[src/rtl/lsu_mem_arbiter.sv]
// Round-robin arbiter sharing one data-memory port between the LSU lanes of a bundle.
// One access is outstanding at a time: the winner is latched, issued on the memory
// request handshake, and for loads the read data is passed back to the owning lane.
module lsu_mem_arbiter #(
  parameter int unsigned NUM_LANES = 2,
  parameter int unsigned ADDR_W    = 32
) (
  input  logic                        clk,
  input  logic                        rst_n,
  input  logic [NUM_LANES-1:0]        lane_req,
  input  logic [NUM_LANES-1:0]        lane_we,
  input  logic [2*NUM_LANES-1:0]      lane_size,
  input  logic [ADDR_W*NUM_LANES-1:0] lane_addr,
  input  logic [32*NUM_LANES-1:0]     lane_wdata,
  output logic [NUM_LANES-1:0]        lane_gnt,
  output logic [NUM_LANES-1:0]        lane_err,
  output logic [NUM_LANES-1:0]        lane_rvalid,
  output logic [31:0]                 lane_rdata,
  output logic                        mem_req,
  output logic                        mem_we,
  output logic [3:0]                  mem_be,
  output logic [ADDR_W-1:0]           mem_addr,
  output logic [31:0]                 mem_wdata,
  input  logic                        mem_gnt,
  input  logic                        mem_rvalid,
  input  logic [31:0]                 mem_rdata,
  output logic                        stall
);

  localparam int unsigned LW = (NUM_LANES > 1) ? $clog2(NUM_LANES) : 1;

  typedef enum logic [1:0] {StIdle, StReq, StWait} state_e;

  state_e                state_q, state_d;
  logic [LW-1:0]         rr_ptr_q, rr_ptr_d;
  logic [LW-1:0]         idx_q, idx_d;
  logic                  we_q, we_d;
  logic [3:0]            be_q, be_d;
  logic [ADDR_W-1:0]     addr_q, addr_d;
  logic [31:0]           wdata_q, wdata_d;
  logic [NUM_LANES-1:0]  err_q, err_d;

  logic [NUM_LANES-1:0]  eligible;
  logic                  found;
  logic [LW-1:0]         win;
  logic [LW-1:0]         cand;
  logic                  win_we;
  logic [1:0]            win_size;
  logic [ADDR_W-1:0]     win_addr;
  logic [31:0]           win_wdata;
  logic                  win_legal;
  logic [3:0]            win_be;

  function automatic logic [LW-1:0] wrap_inc(input logic [LW-1:0] x);
    if (32'(x) >= NUM_LANES - 1) return '0;
    return x + LW'(1);
  endfunction

  // A lane whose error is being reported this cycle still holds lane_req; skip it so
  // the same rejected request is not arbitrated twice.
  assign eligible = lane_req & ~err_q;

  // Round-robin search: first eligible lane at or after rr_ptr, wrapping.
  always_comb begin
    found = 1'b0;
    win   = '0;
    cand  = rr_ptr_q;
    for (int unsigned i = 0; i < NUM_LANES; i++) begin
      if (!found && eligible[cand]) begin
        found = 1'b1;
        win   = cand;
      end
      cand = wrap_inc(cand);
    end
  end

  assign win_we    = lane_we[win];
  assign win_size  = lane_size[2*win +: 2];
  assign win_addr  = lane_addr[ADDR_W*win +: ADDR_W];
  assign win_wdata = lane_wdata[32*win +: 32];

  // Alignment check and byte-enable generation for the winning lane.
  always_comb begin
    win_legal = 1'b0;
    win_be    = 4'b0000;
    unique case (win_size)
      2'd0: begin
        win_legal = 1'b1;
        win_be    = 4'b0001 << win_addr[1:0];
      end
      2'd1: begin
        win_legal = ~win_addr[0];
        win_be    = win_addr[1] ? 4'b1100 : 4'b0011;
      end
      2'd2: begin
        win_legal = (win_addr[1:0] == 2'b00);
        win_be    = 4'b1111;
      end
      default: begin
        win_legal = 1'b0;
        win_be    = 4'b0000;
      end
    endcase
  end

  // State and latched-access registers.
  always_ff @(posedge clk or negedge rst_n) begin
    if (!rst_n) begin
      state_q  <= StIdle;
      rr_ptr_q <= '0;
      idx_q    <= '0;
      we_q     <= 1'b0;
      be_q     <= 4'b0000;
      addr_q   <= '0;
      wdata_q  <= '0;
      err_q    <= '0;
    end else begin
      state_q  <= state_d;
      rr_ptr_q <= rr_ptr_d;
      idx_q    <= idx_d;
      we_q     <= we_d;
      be_q     <= be_d;
      addr_q   <= addr_d;
      wdata_q  <= wdata_d;
      err_q    <= err_d;
    end
  end

  // Next-state logic and handshake outputs.
  always_comb begin
    state_d     = state_q;
    rr_ptr_d    = rr_ptr_q;
    idx_d       = idx_q;
    we_d        = we_q;
    be_d        = be_q;
    addr_d      = addr_q;
    wdata_d     = wdata_q;
    err_d       = '0;
    lane_gnt    = '0;
    lane_rvalid = '0;
    lane_rdata  = '0;
    mem_req     = 1'b0;
    mem_we      = 1'b0;
    mem_be      = 4'b0000;
    mem_addr    = '0;
    mem_wdata   = '0;

    unique case (state_q)
      StIdle: begin
        if (found) begin
          if (win_legal) begin
            idx_d   = win;
            we_d    = win_we;
            be_d    = win_be;
            addr_d  = win_addr;
            wdata_d = win_wdata;
            state_d = StReq;
          end else begin
            // Rejected without memory traffic; error pulse appears next cycle.
            err_d[win] = 1'b1;
            rr_ptr_d   = wrap_inc(win);
          end
        end
      end
      StReq: begin
        mem_req   = 1'b1;
        mem_we    = we_q;
        mem_be    = be_q;
        mem_addr  = {addr_q[ADDR_W-1:2], 2'b00};
        mem_wdata = wdata_q;
        if (mem_gnt) begin
          lane_gnt[idx_q] = 1'b1;
          rr_ptr_d        = wrap_inc(idx_q);
          state_d         = we_q ? StIdle : StWait;
        end
      end
      StWait: begin
        if (mem_rvalid) begin
          lane_rvalid[idx_q] = 1'b1;
          lane_rdata         = mem_rdata;
          state_d            = StIdle;
        end
      end
      default: state_d = StIdle;
    endcase
  end

  assign lane_err = err_q;
  assign stall    = |(lane_req & ~lane_gnt & ~lane_err);

endmodule

[config.mk]
export PLATFORM = asap7
export DESIGN_NAME = lsu_mem_arbiter
export DESIGN_NICKNAME = d
export VERILOG_FILES = /design/src/rtl/lsu_mem_arbiter.sv
export SDC_FILE = /design/constraint.sdc
export NUM_CORES = 1
export LEC_CHECK = 0
export BUFFER_PORTS_ARGS = -buffer_cell BUFx2_ASAP7_75t_R
export CORE_MARGIN = 0.5
export CORE_UTILIZATION = 25
export CORNER = TC
export CTS_BUF_LIST = BUFx16f_ASAP7_75t_R
export CTS_CLUSTER_SIZE = 10
export DETAILED_ROUTE_END_ITERATION = 10
export PLACE_DENSITY_LB_ADDON = 0.3
export SLEW_MARGIN = 5
export SYNTH_ARGS = -nofsm -noshare
export SYNTH_HDL_FRONTEND = slang
export SYNTH_SLANG_ARGS = --single-unit
[constraint.sdc]
# times in ps, capacitances in fF
create_clock -name clk -period 350 [get_ports clk]
set_input_delay 35 -clock clk [delete_from_list [all_inputs] [get_ports clk]]
set_output_delay 35 -clock clk [all_outputs]
set_load 5 [all_outputs]
======== Word-level counts from Yosys, hierarchy flattened ========
Index checks and enable logic that the tools add are counted.
operators by class
  add/subtract/negate cells ............... 3
  multiply operators ...................... 0
  div/mod/pow operators ................... 0
  $lt $le $gt $ge ......................... 9
  equal/unequal tests ..................... 9
  shifts and indexed selects .............. 4
  muxes and demuxes ....................... 55
  bitwise gates (word level) .............. 6
  reduce and logical (&&, ||, !) cells .... 12
operator list
  operator                                                               number
  32-bit two-way mux                                                     4
  64-bit by 7-bit variable part select with 32-bit output                2
  1-bit two-way mux                                                      31
  2-bit two-way mux                                                      12
  4-bit case mux with 3 select lines                                     1
  2-bit != test, second input constant                                   5
  1-bit by 2-bit < comparator with 1-bit output, second input constant   4
  4-bit two-way mux                                                      2
  4-bit AND reduction                                                    2
  2-bit AND                                                              3
  2-bit logical NOT                                                      3
  2-bit case mux with 3 select lines                                     1
  1-bit greater-or-equal comparator, second input constant               5
  2-bit by 1-bit equality test with 1-bit output, second input constant  2
  2-bit equality test, second input constant                             2
  2-bit inverter                                                         2
  4-bit by 3-bit variable part select with 2-bit output                  1
  1-bit by 2-bit left shift with 4-bit output, first input constant      1
  1-bit adder, second input constant                                     3
  1-bit logical AND                                                      3
  1-bit case mux with 3 select lines                                     1
  3-bit AND reduction                                                    1
  1-bit demux with 1-bit select                                          2
  1-bit case mux with 2 select lines                                     1
  other kinds (4)                                                        4
word-level totals
  register bits after elaboration ......... 75
  bits in latches ......................... 0
  bits in writable memories ............... 0
  ROM bits ................................ 0
  output and inout port bits .............. 109
  memories kept ........................... 0

======== Depth between registers and ports, before layout ========
Gate-level depths: netlist of run 1.
  word-level depth ........................ 18
  mapped depth ............................ 8

======== Worst setup path after synthesis of run 1 ========
Ideal clock, no wire load.
  kind .................................... register to register
  start point ............................. register err_q[1], in the netlist lane_err[1]
  end point ............................... register addr_q[18]
  setup time .............................. 18.8 ps
  data arrival time ....................... 278.2 ps
  data required time ...................... 331.2 ps
  setup slack ............................. 53.0 ps
  stages on the path, launching flop included .. 8
  period minus slack after synthesis ...... 297.0 ps
  cells stage by stage .................... DFFASRHQNx1 -> AO22x2 -> AND3x4 -> AND3x2 -> BUFx6f -> BUFx2 -> AO221x1 -> OA21x2
between the ends
  longest elaborated chain between the ends .. 12
  elaborated cells between the ends (all ways) .. 21
  classes of those cells .................. eq/ne: 2; shift: 2; mux: 9; bitwise: 3; reduce/logical: 5
ends and longest elaborated chain
  what                                                                                                                                     line    RTL
  start, declared                                                                                                                          41      logic [NUM_LANES-1:0] err_q, err_d;
  start signal, assigned                                                                                                                   125     err_q <= err_d;
  2-bit inverter *                                                                                                                         61      assign eligible = lane_req & ~err_q;
  2-bit AND *                                                                                                                              61
  1-bit two-way mux (implied by the code) (2 in a row)                                                                                     69      if (!found && eligible[cand]) begin
  1-bit two-way mux                                                                                                                        69
  1-bit logical NOT                                                                                                                        69
  1-bit logical AND                                                                                                                        69
  1-bit two-way mux                                                                                                                        69
  64-bit by 7-bit variable part select with 32-bit output / 4-bit by 3-bit variable part select with 2-bit output (equally long branches)  79, 78
  2-bit logical NOT, or another cell as far along                                                                                          96      win_legal = (win_addr[1:0] == 2'b00);
  1-bit case mux with 3 select lines                                                                                                       86      unique case (win_size)
  3-bit AND reduction (no source line)                                                                                                     -
  end signal, assigned                                                                                                                     123     addr_q <= addr_d;
  end, declared                                                                                                                            39      logic [ADDR_W-1:0] addr_q, addr_d;
Mark *: on every way between the ends. The rest lies on a longest branch, timed or not. The select of a mux whose other input is x is not followed.
A chain may end at the register's enable or synchronous reset.

======== Final worst setup path of run 1 ========
  start point ............................. register err_q[0], in the netlist lane_err[0]
  end point ............................... register addr_q[22]
The elaborated chain is that of the path after synthesis.

==> metrics, run 1 <==
Switching Power=0.929 mW; Int Power=1.25 mW; Post-synth ARST share=100%; via count=7,820; max cap viols=0; endpoints failing setup=0; Row Count=67; cell count after synthesis=663; initial drt markers=247; DR pass1 iterations=5; cts bufs inserted=9; CP max FO=39; layout cell share with drive strength beyond 1=47.4%; Area contributors post-synth=DFFASRHQNx1 33%, AND3x1 15%, AO221x1 10%, OA21x2 8.2%, AO21x1 7.0%; area share of fa/ha/maj cells after synthesis=0%; Setup crit end kind=register; area leader, netlist=DFFASRHQNx1; post-route ant nets=0; clk root buf=BUFx16f; Area after DPL=106 um^2; worst-margin pin slew=156 ps; Commonest cells post-synth=141 x AND3x1, 75 x INVx1, 73 x DFFASRHQNx1, 67 x OA21x2, 66 x AO21x1; drc violations=0; R2R depth=7; total gr overflow=0; WL final=2460 um; worst rel slew slack=51.2%; Peak VDD IR=5.88 mV; die area=369 um^2; Setup TNS=0 ps; top-area cell type share of the netlist area=33.4%; Placer Congestion=0.534; post-synthesis xor/xnor area fraction=0%; first-pass GRT wire length=3660 um; final instance area=110 um^2; Design Power=2.18 mW; Max Root-Sink Buffers=2; Fill cells=1,665; M4 wire len=279 um; status=completed; CTS Sinks=73; kind of critical path=register to register; Startpoint Class=register; synthesized area=82.9 um^2; worst setup margin=10.3 ps; n_diodes=0; largest family of logic cells by synthesized area=compound AO/OA/AOI/OAI gates; core box area=328 um^2; register area=27.7 um^2; area fraction in and, or, nand and nor cells after synthesis=23.4%; Clock Latency Late Sink=48 ps; DR WL M3=1150 um; post-DR wirelength/cell=2.21 um; die width=19.2 um; Multi-input gate area=44.5 um^2; Initial Util=25.3%; total global-route track usage=7.84%; cell with the most instances after synthesis=AND3x1; Top Layer Used=M5; logic gate share of total power=63.6%; TritonCTS clock tree=built; Power Density=19,900 nW/um^2; FF+latch count, synth=73; H-tree Lvls=3; Yosys cell types=34; post-synthesis compound-gate area fraction=30.1%; Lkg Pwr=84.1 nW; Setup WS pre-CTS=13.1 ps; Main synth FF type=DFFASRHQNx1; Layout area overhead=32.2%; endpoints failing hold=0; Clk pwr share=14.0%; die height=19.2 um; Slew Limit Fails=0; Final period util=97.0%; unrepaired setup endpoints after global routing=no; Period minus WS final=340 ps; Worst Hold Class=primary input to async pin; Syn Area/Cell=0.125 um^2; Worst EP arrival=369 ps; Final nets=1,149; Clock Pin Slew Worst Setup and Hold Paths=12 ps; vias in the first global route=7,212; via/cell ratio=7.01; Achievable Freq=2940 MHz; largest net degree at the start of global routing=51; I/O pins=281; sequential share of power=22.4%; Critical Path RT=379 ps; number of port buffers=278; share of the yosys chip area belonging to registers=33.4%; M2 WL=928 um; post-DP HPWL=1760 um; Setup Skew=3.60 ps; YS warnings=1; Net Sw Frac=42.6%
==> layout by cell type, fill, tap and decap left out, drive strengths merged, types with 2 or more instances in the layout <==
cell       synthesis  layout
AND2              44      44
AND3             144     144
AND4               3       3
AO21              66      66
AO221             65      65
AO32               4       4
AOI22              2       2
BUF               79     318
DFFASRHQN         73      73
INV               75      82
NAND2             11      11
OA21              67      67
OA211              9       9
OAI21              5       5
OR3                5       5
TIEHI              1      73
TIELO              1       2
==> layer usage <==
layer	vias to the layer above	GRT usage (%)
M2	4087	18.1
M5	0	2.14
M3	641	15.5
M1	2924	-
M6	0	0
M4	168	2.43
M7	-	0
==> state kept, by name (all words and copies together) (netlist names) <==
name,count
addr_q,30
wdata_q,32
lane_err,2
state_q,2
rr_ptr_q,1
be_q,4
we_q,1
idx_q,1
==> metrics by stage <==
stage / instances / util (%) / hold slack (ps)
2_1_floorplan: 736 / - / 13.8
3_3_place_gp: 1095 / 32.2 / 64.5
3_5_place_dp: 1095 / 32.2 / 65.2
4_1_cts: 1111 / 33.2 / 12.2
5_1_grt: 1116 / 33.4 / 12.8
6_report: 1116 / 33.4 / 11.8
==> worst max-delay path: stages, from the launching register on <==
cell and delay, ps:
DFFASRHQNx1 82, NAND3x2 41, BUFx3 32, NAND2x1 20
AND3x4 33, AOI22x1 20, BUFx6f 34, OA21x2 37
==> worst paths after layout <==
path | to | from | slack [ps]
min in group clk | state_q[1] | mem_rvalid | 12
worst min register to register | be_q[2] | be_q[2] | 71
worst max register to register | addr_q[22] | lane_err[0] | 10
worst max-delay path | addr_q[22] | lane_err[0] | 10
max in group asynchronous | wdata_q[18] | rst_n | 287
worst min-delay path | wdata_q[0] | rst_n | 12
==> logic make-up after synthesis <==
logic type	count (synthesis)
buffers and inverters	154
other	2
AO/OA/AOI/OAI	221
AND/OR/NAND/NOR	213
flip-flops	73
==> repair_timing <==
action	in CTS	in global routing
gates resized for setup	0	3
endpoints found under the setup margin	0	63
hold buffers	0	0
setup buffers	0	5
==> power groups by stage <==
stage | Combinational (mW) | Sequential [mW] | Clock [mW]
finish | 1.39 | 0.489 | 0.305
CTS | 1.38 | 0.494 | 0.308
detailed placement | 1.37 | 0.498 | 0
global route | 1.45 | 0.494 | 0.318
global placement | 1.37 | 0.497 | 0
floorplan | 1.17 | 0.486 | 0
==> layout make-up <==
class,count,area share (%)
well taps,134,3.56
inverters,75,3.00
repair buffers,309,21.4
flip-flops and latches,73,25.2
multi-input cells,434,40.6
clock buffers,9,2.63
tie cells,75,2.99
clock inverters,7,0.519
Note: power is estimated with default switching activity, not from simulation.
==> run 2: changes to the inputs <==
ABC_AREA = 1   (was default)
CORE_UTILIZATION = 41   (was 25)
==> metrics, run 2 <==
delay-heaviest family, CP=simple AND/OR/NAND/NOR gates; commonest non-fill, non-tap cell in the layout=BUFx2; initial drt markers=136 (-45%); die area=256 um^2 (-31%); kind of critical path=register to register; Worst Hold Class=primary input to async pin; status=completed; Power Density=17,300 nW/um^2 (-13%); clk root buf=BUFx16f; Clock Latency Late Sink=48 ps (about the same); n_diodes=0 (unchanged); FF+latch count, synth=73 (unchanged); Period minus WS final=341 ps (+1.78 ps); most frequent CP cell=NAND2x2; Worst EP arrival=380 ps (+12 ps); die height=16.0 um (-17%); Post-synth ARST share=100% (unchanged); largest net degree at the start of global routing=49 (-3.9%); worst-margin pin slew=154 ps (-2.01 ps); Achievable Freq=2930 MHz (-0.52%); vias in the first global route=7,372 (+2.2%); Yosys cell types=28 (-18%); max cap viols=0 (unchanged); final instance area=119 um^2 (+8.7%); Syn Area/Cell=0.126 um^2 (+0.35%); via/cell ratio=6.64 (-5.3%); cell with the most instances after synthesis=AND3x1; cell count after synthesis=734 (+11%); post-DR wirelength/cell=1.84 um (-17%); Main synth FF type=DFFASRHQNx1; Clock Pin Slew Worst Setup and Hold Paths=12 ps (about the same); number of port buffers=278 (unchanged); Largest regs=wdata_q x32, addr_q x30, be_q x4; CTS Sinks=73 (unchanged); Max Root-Sink Buffers=2 (unchanged); max reg flops=32 (unchanged); via count=7,764 (-0.72%); DR pass1 iterations=2 (-3); Setup crit end kind=register; total gr overflow=0 (unchanged); worst path bufs/invs=3 (+1); endpoints failing hold=0 (unchanged); total global-route track usage=10.3% (+2.4 points); YS warnings=1 (unchanged); largest stage delay on the critical path=79 ps (-3 ps); Layout area overhead=29.4%; WL final=2150 um (-13%); critical-path cell list=NAND2x2 > NOR2x2 > BUFx3 > NOR2x1 > INVx2 > BUFx6f > AO21x1 > NAND3x1 > NAND2x2; Slowest cell on crit path=DFFASRHQNx1; CP max FO=44 (+13%); Area contributors post-synth=DFFASRHQNx1 30%, AND3x1 16%, NAND3x1 13%, OAI21x1 11%, AO21x1 6.2%; Row Count=55 (-18%); Biggest register=wdata_q; drc violations=0 (unchanged); I/O pins=281 (unchanged); WHS=7.36 ps (-4.47 ps); Initial Util=41.6% (+16 points); first-pass GRT wire length=3500 um (-4.6%); layout cell share with drive strength beyond 1=34.2% (-13 points); Critical Path RT=389 ps (+10 ps); TritonCTS clock tree=built; post-route ant nets=0 (unchanged); Setup Skew=4.40 ps (+0.800 ps); cts bufs inserted=9 (unchanged); endpoints failing setup=0 (unchanged); core box area=221 um^2 (-33%); Area after DPL=115 um^2 (+9.1%); area leader, netlist=DFFASRHQNx1; worst rel slew slack=51.8% (+0.63 points); Lkg Pwr=89.4 nW (+6.3%); share of the yosys chip area belonging to registers=30.0% (-3.3 points); Slew Limit Fails=0 (unchanged); H-tree Lvls=3 (unchanged); Placer Congestion=0.545 (+2.1%); top-area cell type share of the netlist area=30.0% (-3.3 points); Hold Buf Count CTS=0 (unchanged); die width=16.0 um (-17%); post-DP HPWL=1600 um (-8.8%); Startpoint Class=register; Peak VDD IR=7.79 mV (+32%); Final nets=1,227 (+6.8%); Commonest cells post-synth=166 x AND3x1, 85 x INVx1, 83 x OAI21x1, 76 x NAND3x1, 73 x DFFASRHQNx1; Final period util=97.6% (+0.51 points); commonest non-fill, non-tap cells in the layout=278 x BUFx2, 166 x AND3x1, 84 x INVx1, 83 x OAI21x1, 76 x NAND3x1; synthesized area=92.1 um^2 (+11%)
-- run 2: cell count changes after synthesis, sizes merged, moves of 9 or more --
cell	before	now
INV	75	88
OAI21	5	83
AND3	144	166
AND2	44	5
OA211	9	0
NAND2	11	83
NAND3	1	78
OA21	67	1
AO221	65	0
-- run 2: cell families (layout without fill, tap and decap cells) --
kind of cell,count (synthesis),after routing,share of synthesized area (%)
other cells,2,75,0.0950
buf+inv,163,416,11.8
simple gates,340,340,40.3
flops,73,73,30.0
compound gates,156,156,17.7
-- run 2: what timing repair did --
item,CTS,global route
endpoints found under the hold margin,0,0
setup endpoints to repair,0,63
resized for setup,0,4
setup buffers,0,5
-- run 2: final timing paths --
path | startpoint | endpoint | slack (ps) | cells past startpoint
hold / removal | rst_n | addr_q[6] | 7 | 1
max in group asynchronous | rst_n | addr_q[26] | 241 | 2
min in group clk | lane_wdata[30] | wdata_q[30] | 35 | 4
setup reg to reg | lane_err[0] | addr_q[29] | 9 | 9
setup / recovery | lane_err[0] | addr_q[29] | 9 | 9
hold reg to reg | addr_q[11] | addr_q[11] | 66 | 3
-- run 2: metrics by stage --
stage                     setup slack, ps  TNS (ps)  total power [mW]  std cells  util (%)
final                                8.55         0              2.06       1170      53.9
after detailed placement             6.01         0              1.76       1149      52.0
after floorplan                      21.7         0              1.60        807         -
after global routing               -0.326    -0.358              2.14       1170      53.9
after global placement               12.5         0              1.75       1149      52.0
after CTS                            7.15         0              2.06       1165      53.6
-- run 2: where the power goes --
part           switching, mW  internal [mW]
clock network          0.111          0.182
registers             0.0382          0.382
logic                  0.885          0.463
total                   1.03           1.03
-- run 2: metal layers --
| metal | share of wire, % | wire [um] | vias to the layer above | GRT usage (%) |
|---|---|---|---|---|
| M1 | - | - | 3009 | - |
| M3 | 47 | 1010 | 533 | 19.5 |
| M5 | 5.1 | 110 | 0 | 3.47 |
| M7 | 0 | 0 | - | 0 |
| M6 | 0 | 0 | 0 | 0 |
| M4 | 9.9 | 213 | 175 | 3.38 |
| M2 | 38 | 817 | 4047 | 24.1 |
-- run 2: final cells by class --
| cell class | instances | area (um^2) |
|---|---|---|
| tap | 110 | 3.21 |
| fill | 1261 | 102 |
| clock inverter | 7 | 0.467 |
| tie | 75 | 3.28 |
| multi-input combinational | 496 | 53.5 |
| sequential | 73 | 27.7 |
| inverter | 88 | 3.98 |
| timing repair buffer | 312 | 24.2 |
| clock buffer | 9 | 2.89 |
==> run 3: changes to the inputs <==
CTS_BUF_LIST = default   (was BUFx16f_ASAP7_75t_R)
==> metrics, run 3 (synthesized netlist as in run 2, its figures left out) <==
n_diodes=0 (unchanged); Clock Pin Slew Worst Setup and Hold Paths=24 ps (+12 ps); drc violations=0 (unchanged); r2r setup slk=9 ps (about the same); Initial Util=41.6% (unchanged); first-pass GRT wire length=3490 um (-0.20%); post-DR wirelength/cell=1.83 um (-0.12%); layout cell share with drive strength beyond 1=34.6% (+0.37 points); Lkg Pwr=86.6 nW (-3.2%); initial drt markers=129 (-5.1%); Final nets=1,230 (+0.24%); I/O pins=281 (unchanged); via/cell ratio=6.61 (-0.42%); Achievable Freq=2940 MHz (+0.25%); M4 wire len=226 um (+6.1%); Worst Setup EP=wdata_q[27]; commonest non-fill, non-tap cells in the layout=280 x BUFx2, 166 x AND3x1, 83 x INVx1, 83 x OAI21x1, 75 x NAND3x1; cts bufs inserted=9 (unchanged); kind of critical path=register to register; Placer Congestion=0.545 (unchanged); Period minus WS final=341 ps (-0.863 ps); Slowest cell on crit path=DFFASRHQNx1; endpoints failing hold=0 (unchanged); status=completed; max cap viols=0 (unchanged); largest net degree at the start of global routing=49 (unchanged); Largest regs=wdata_q x32, addr_q x30, be_q x4; Row Count=55 (unchanged); largest stage delay on the critical path=83 ps (+4 ps); vias in the first global route=7,365 (-0.095%); Setup crit end kind=register; worst setup margin=9.41 ps (+0.863 ps); WHS=2.73 ps (-4.64 ps); Peak VDD IR=7.65 mV (-1.8%); Critical Path RT=396 ps (+7 ps); H-tree Lvls=3 (unchanged); die width=16.0 um (unchanged); Setup WS pre-CTS=6.01 ps (unchanged); Layout area overhead=27.9%; Worst EP arrival=386 ps (+6 ps); Setup crit start=lane_err[0]; Worst Hold Class=primary input to async pin; Setup Skew=3.80 ps (-0.594 ps); placed cell count=1,149 (unchanged); R2R depth=9 (unchanged); Final period util=97.3% (-0.25 points); critical-path cell list=NAND3x2 > BUFx6f > NAND3x1 > NAND2x1 > OAI21x1 > AOI21x1 > BUFx6f > NAND3x1 > NAND2x1; core box area=221 um^2 (unchanged); max reg flops=32 (unchanged); Clock Latency Late Sink=64 ps (+15 ps); clk root buf=BUFx4; endpoints failing setup=0 (unchanged); worst-margin pin slew=148 ps (-6.62 ps); Max Root-Sink Buffers=2 (unchanged); Slew Limit Fails=0 (unchanged); unrepaired setup endpoints after global routing=yes; Finished Layout Cells=1,173 (+0.26%); worst rel slew slack=53.9% (+2.1 points); commonest non-fill, non-tap cell in the layout=BUFx2; RR Endpoint=wdata_q[27]; M2 WL=809 um (-0.98%); post-route ant nets=0 (unchanged); die area=256 um^2 (unchanged); die height=16.0 um (unchanged); CP max FO=26 (-41%); WL final=2150 um (+0.14%); Startpoint Class=register; DR pass1 iterations=3 (+1); total gr overflow=0 (unchanged); Final Util=53.2% (-0.64 points); Biggest register=wdata_q; Power Density=16,400 nW/um^2 (-5.2%); post-DP HPWL=1600 um (unchanged); TritonCTS clock tree=built; via count=7,751 (-0.17%); total global-route track usage=10.3% (about the same); worst r2r src=lane_err[0]; DR WL M3=1000 um (-0.60%); CTS Sinks=73 (unchanged); number of port buffers=278 (unchanged); Fill cells=1,256 (-0.40%)
[run 3: cell types whose count changed in the layout (fill, tap and decap cells not counted), moves of 2 or more]
cell,change
BUFx16f,-9
BUFx4,+9
BUFx2,+2
BUFx3,+2
BUFx6f,+2
INVx2,-2
[run 3: how the worst min path moves through the flow]
stage	from	to	slack, ps
2_1_floorplan	rst_n	addr_q[10]	14
3_5_place_dp	rst_n	addr_q[6]	61
5_1_grt	rst_n	addr_q[6]	3
4_1_cts	rst_n	addr_q[6]	4
6_report	rst_n	addr_q[6]	3
3_3_place_gp	rst_n	addr_q[6]	61
[run 3: timing repair]
item | 4_1_cts | 5_1_grt
hold buffers | 1 | 0
endpoints found under the setup margin | 0 | 64
endpoints found under the hold margin | 28 | 0
setup buffers | 0 | 7
resized for setup | 0 | 2
[run 3: through the flow]
stage | TNS (ps) | instance area [um^2] | total power [mW]
after floorplan | 0 | 95.3 | 1.60
after global placement | 0 | 115 | 1.75
after detailed placement | 0 | 115 | 1.76
after CTS | 0 | 117 | 1.92
after global routing | -2.09 | 118 | 2.01
final | 0 | 118 | 1.93
[run 3: area by class of cell]
type	instances	area (um^2)	share of cell area [%]
tie cells	75	3.28	2.78
repair buffers	315	24.4	20.7
clock inverters	4	0.306	0.260
inverters	88	3.98	3.38
well taps	110	3.21	2.72
clock buffers	12	1.37	1.16
multi-input cells	496	53.6	45.5
flip-flops and latches	73	27.7	23.5
[run 3: worst max-delay path, delay by kind of cell (launching register included)]
family	cells	cell delay [ps]
simple gates	5	109
compound gates	2	42
flops	1	83
buf+inv	2	65
[run 3: where the power goes]
part / leakage [nW] / total (mW) / internal (mW) / switching, mW
Sequential: 11.9 / 0.417 / 0.379 / 0.0381
Clock: 2.02 / 0.165 / 0.0752 / 0.0902
Combinational: 72.6 / 1.35 / 0.461 / 0.887
Total: 86.6 / 1.93 / 0.915 / 1.02
[run 3: metal layers]
metal  GRT usage (%)  vias to the layer above  share of wire, %
M1                 -                     3014                 -
M2              24.1                     4020                38
M3              19.5                      538                47
M4              3.38                      179                11
M5              3.51                        0               5.3
M6                 0                        0                 0
M7                 0                        -                 0
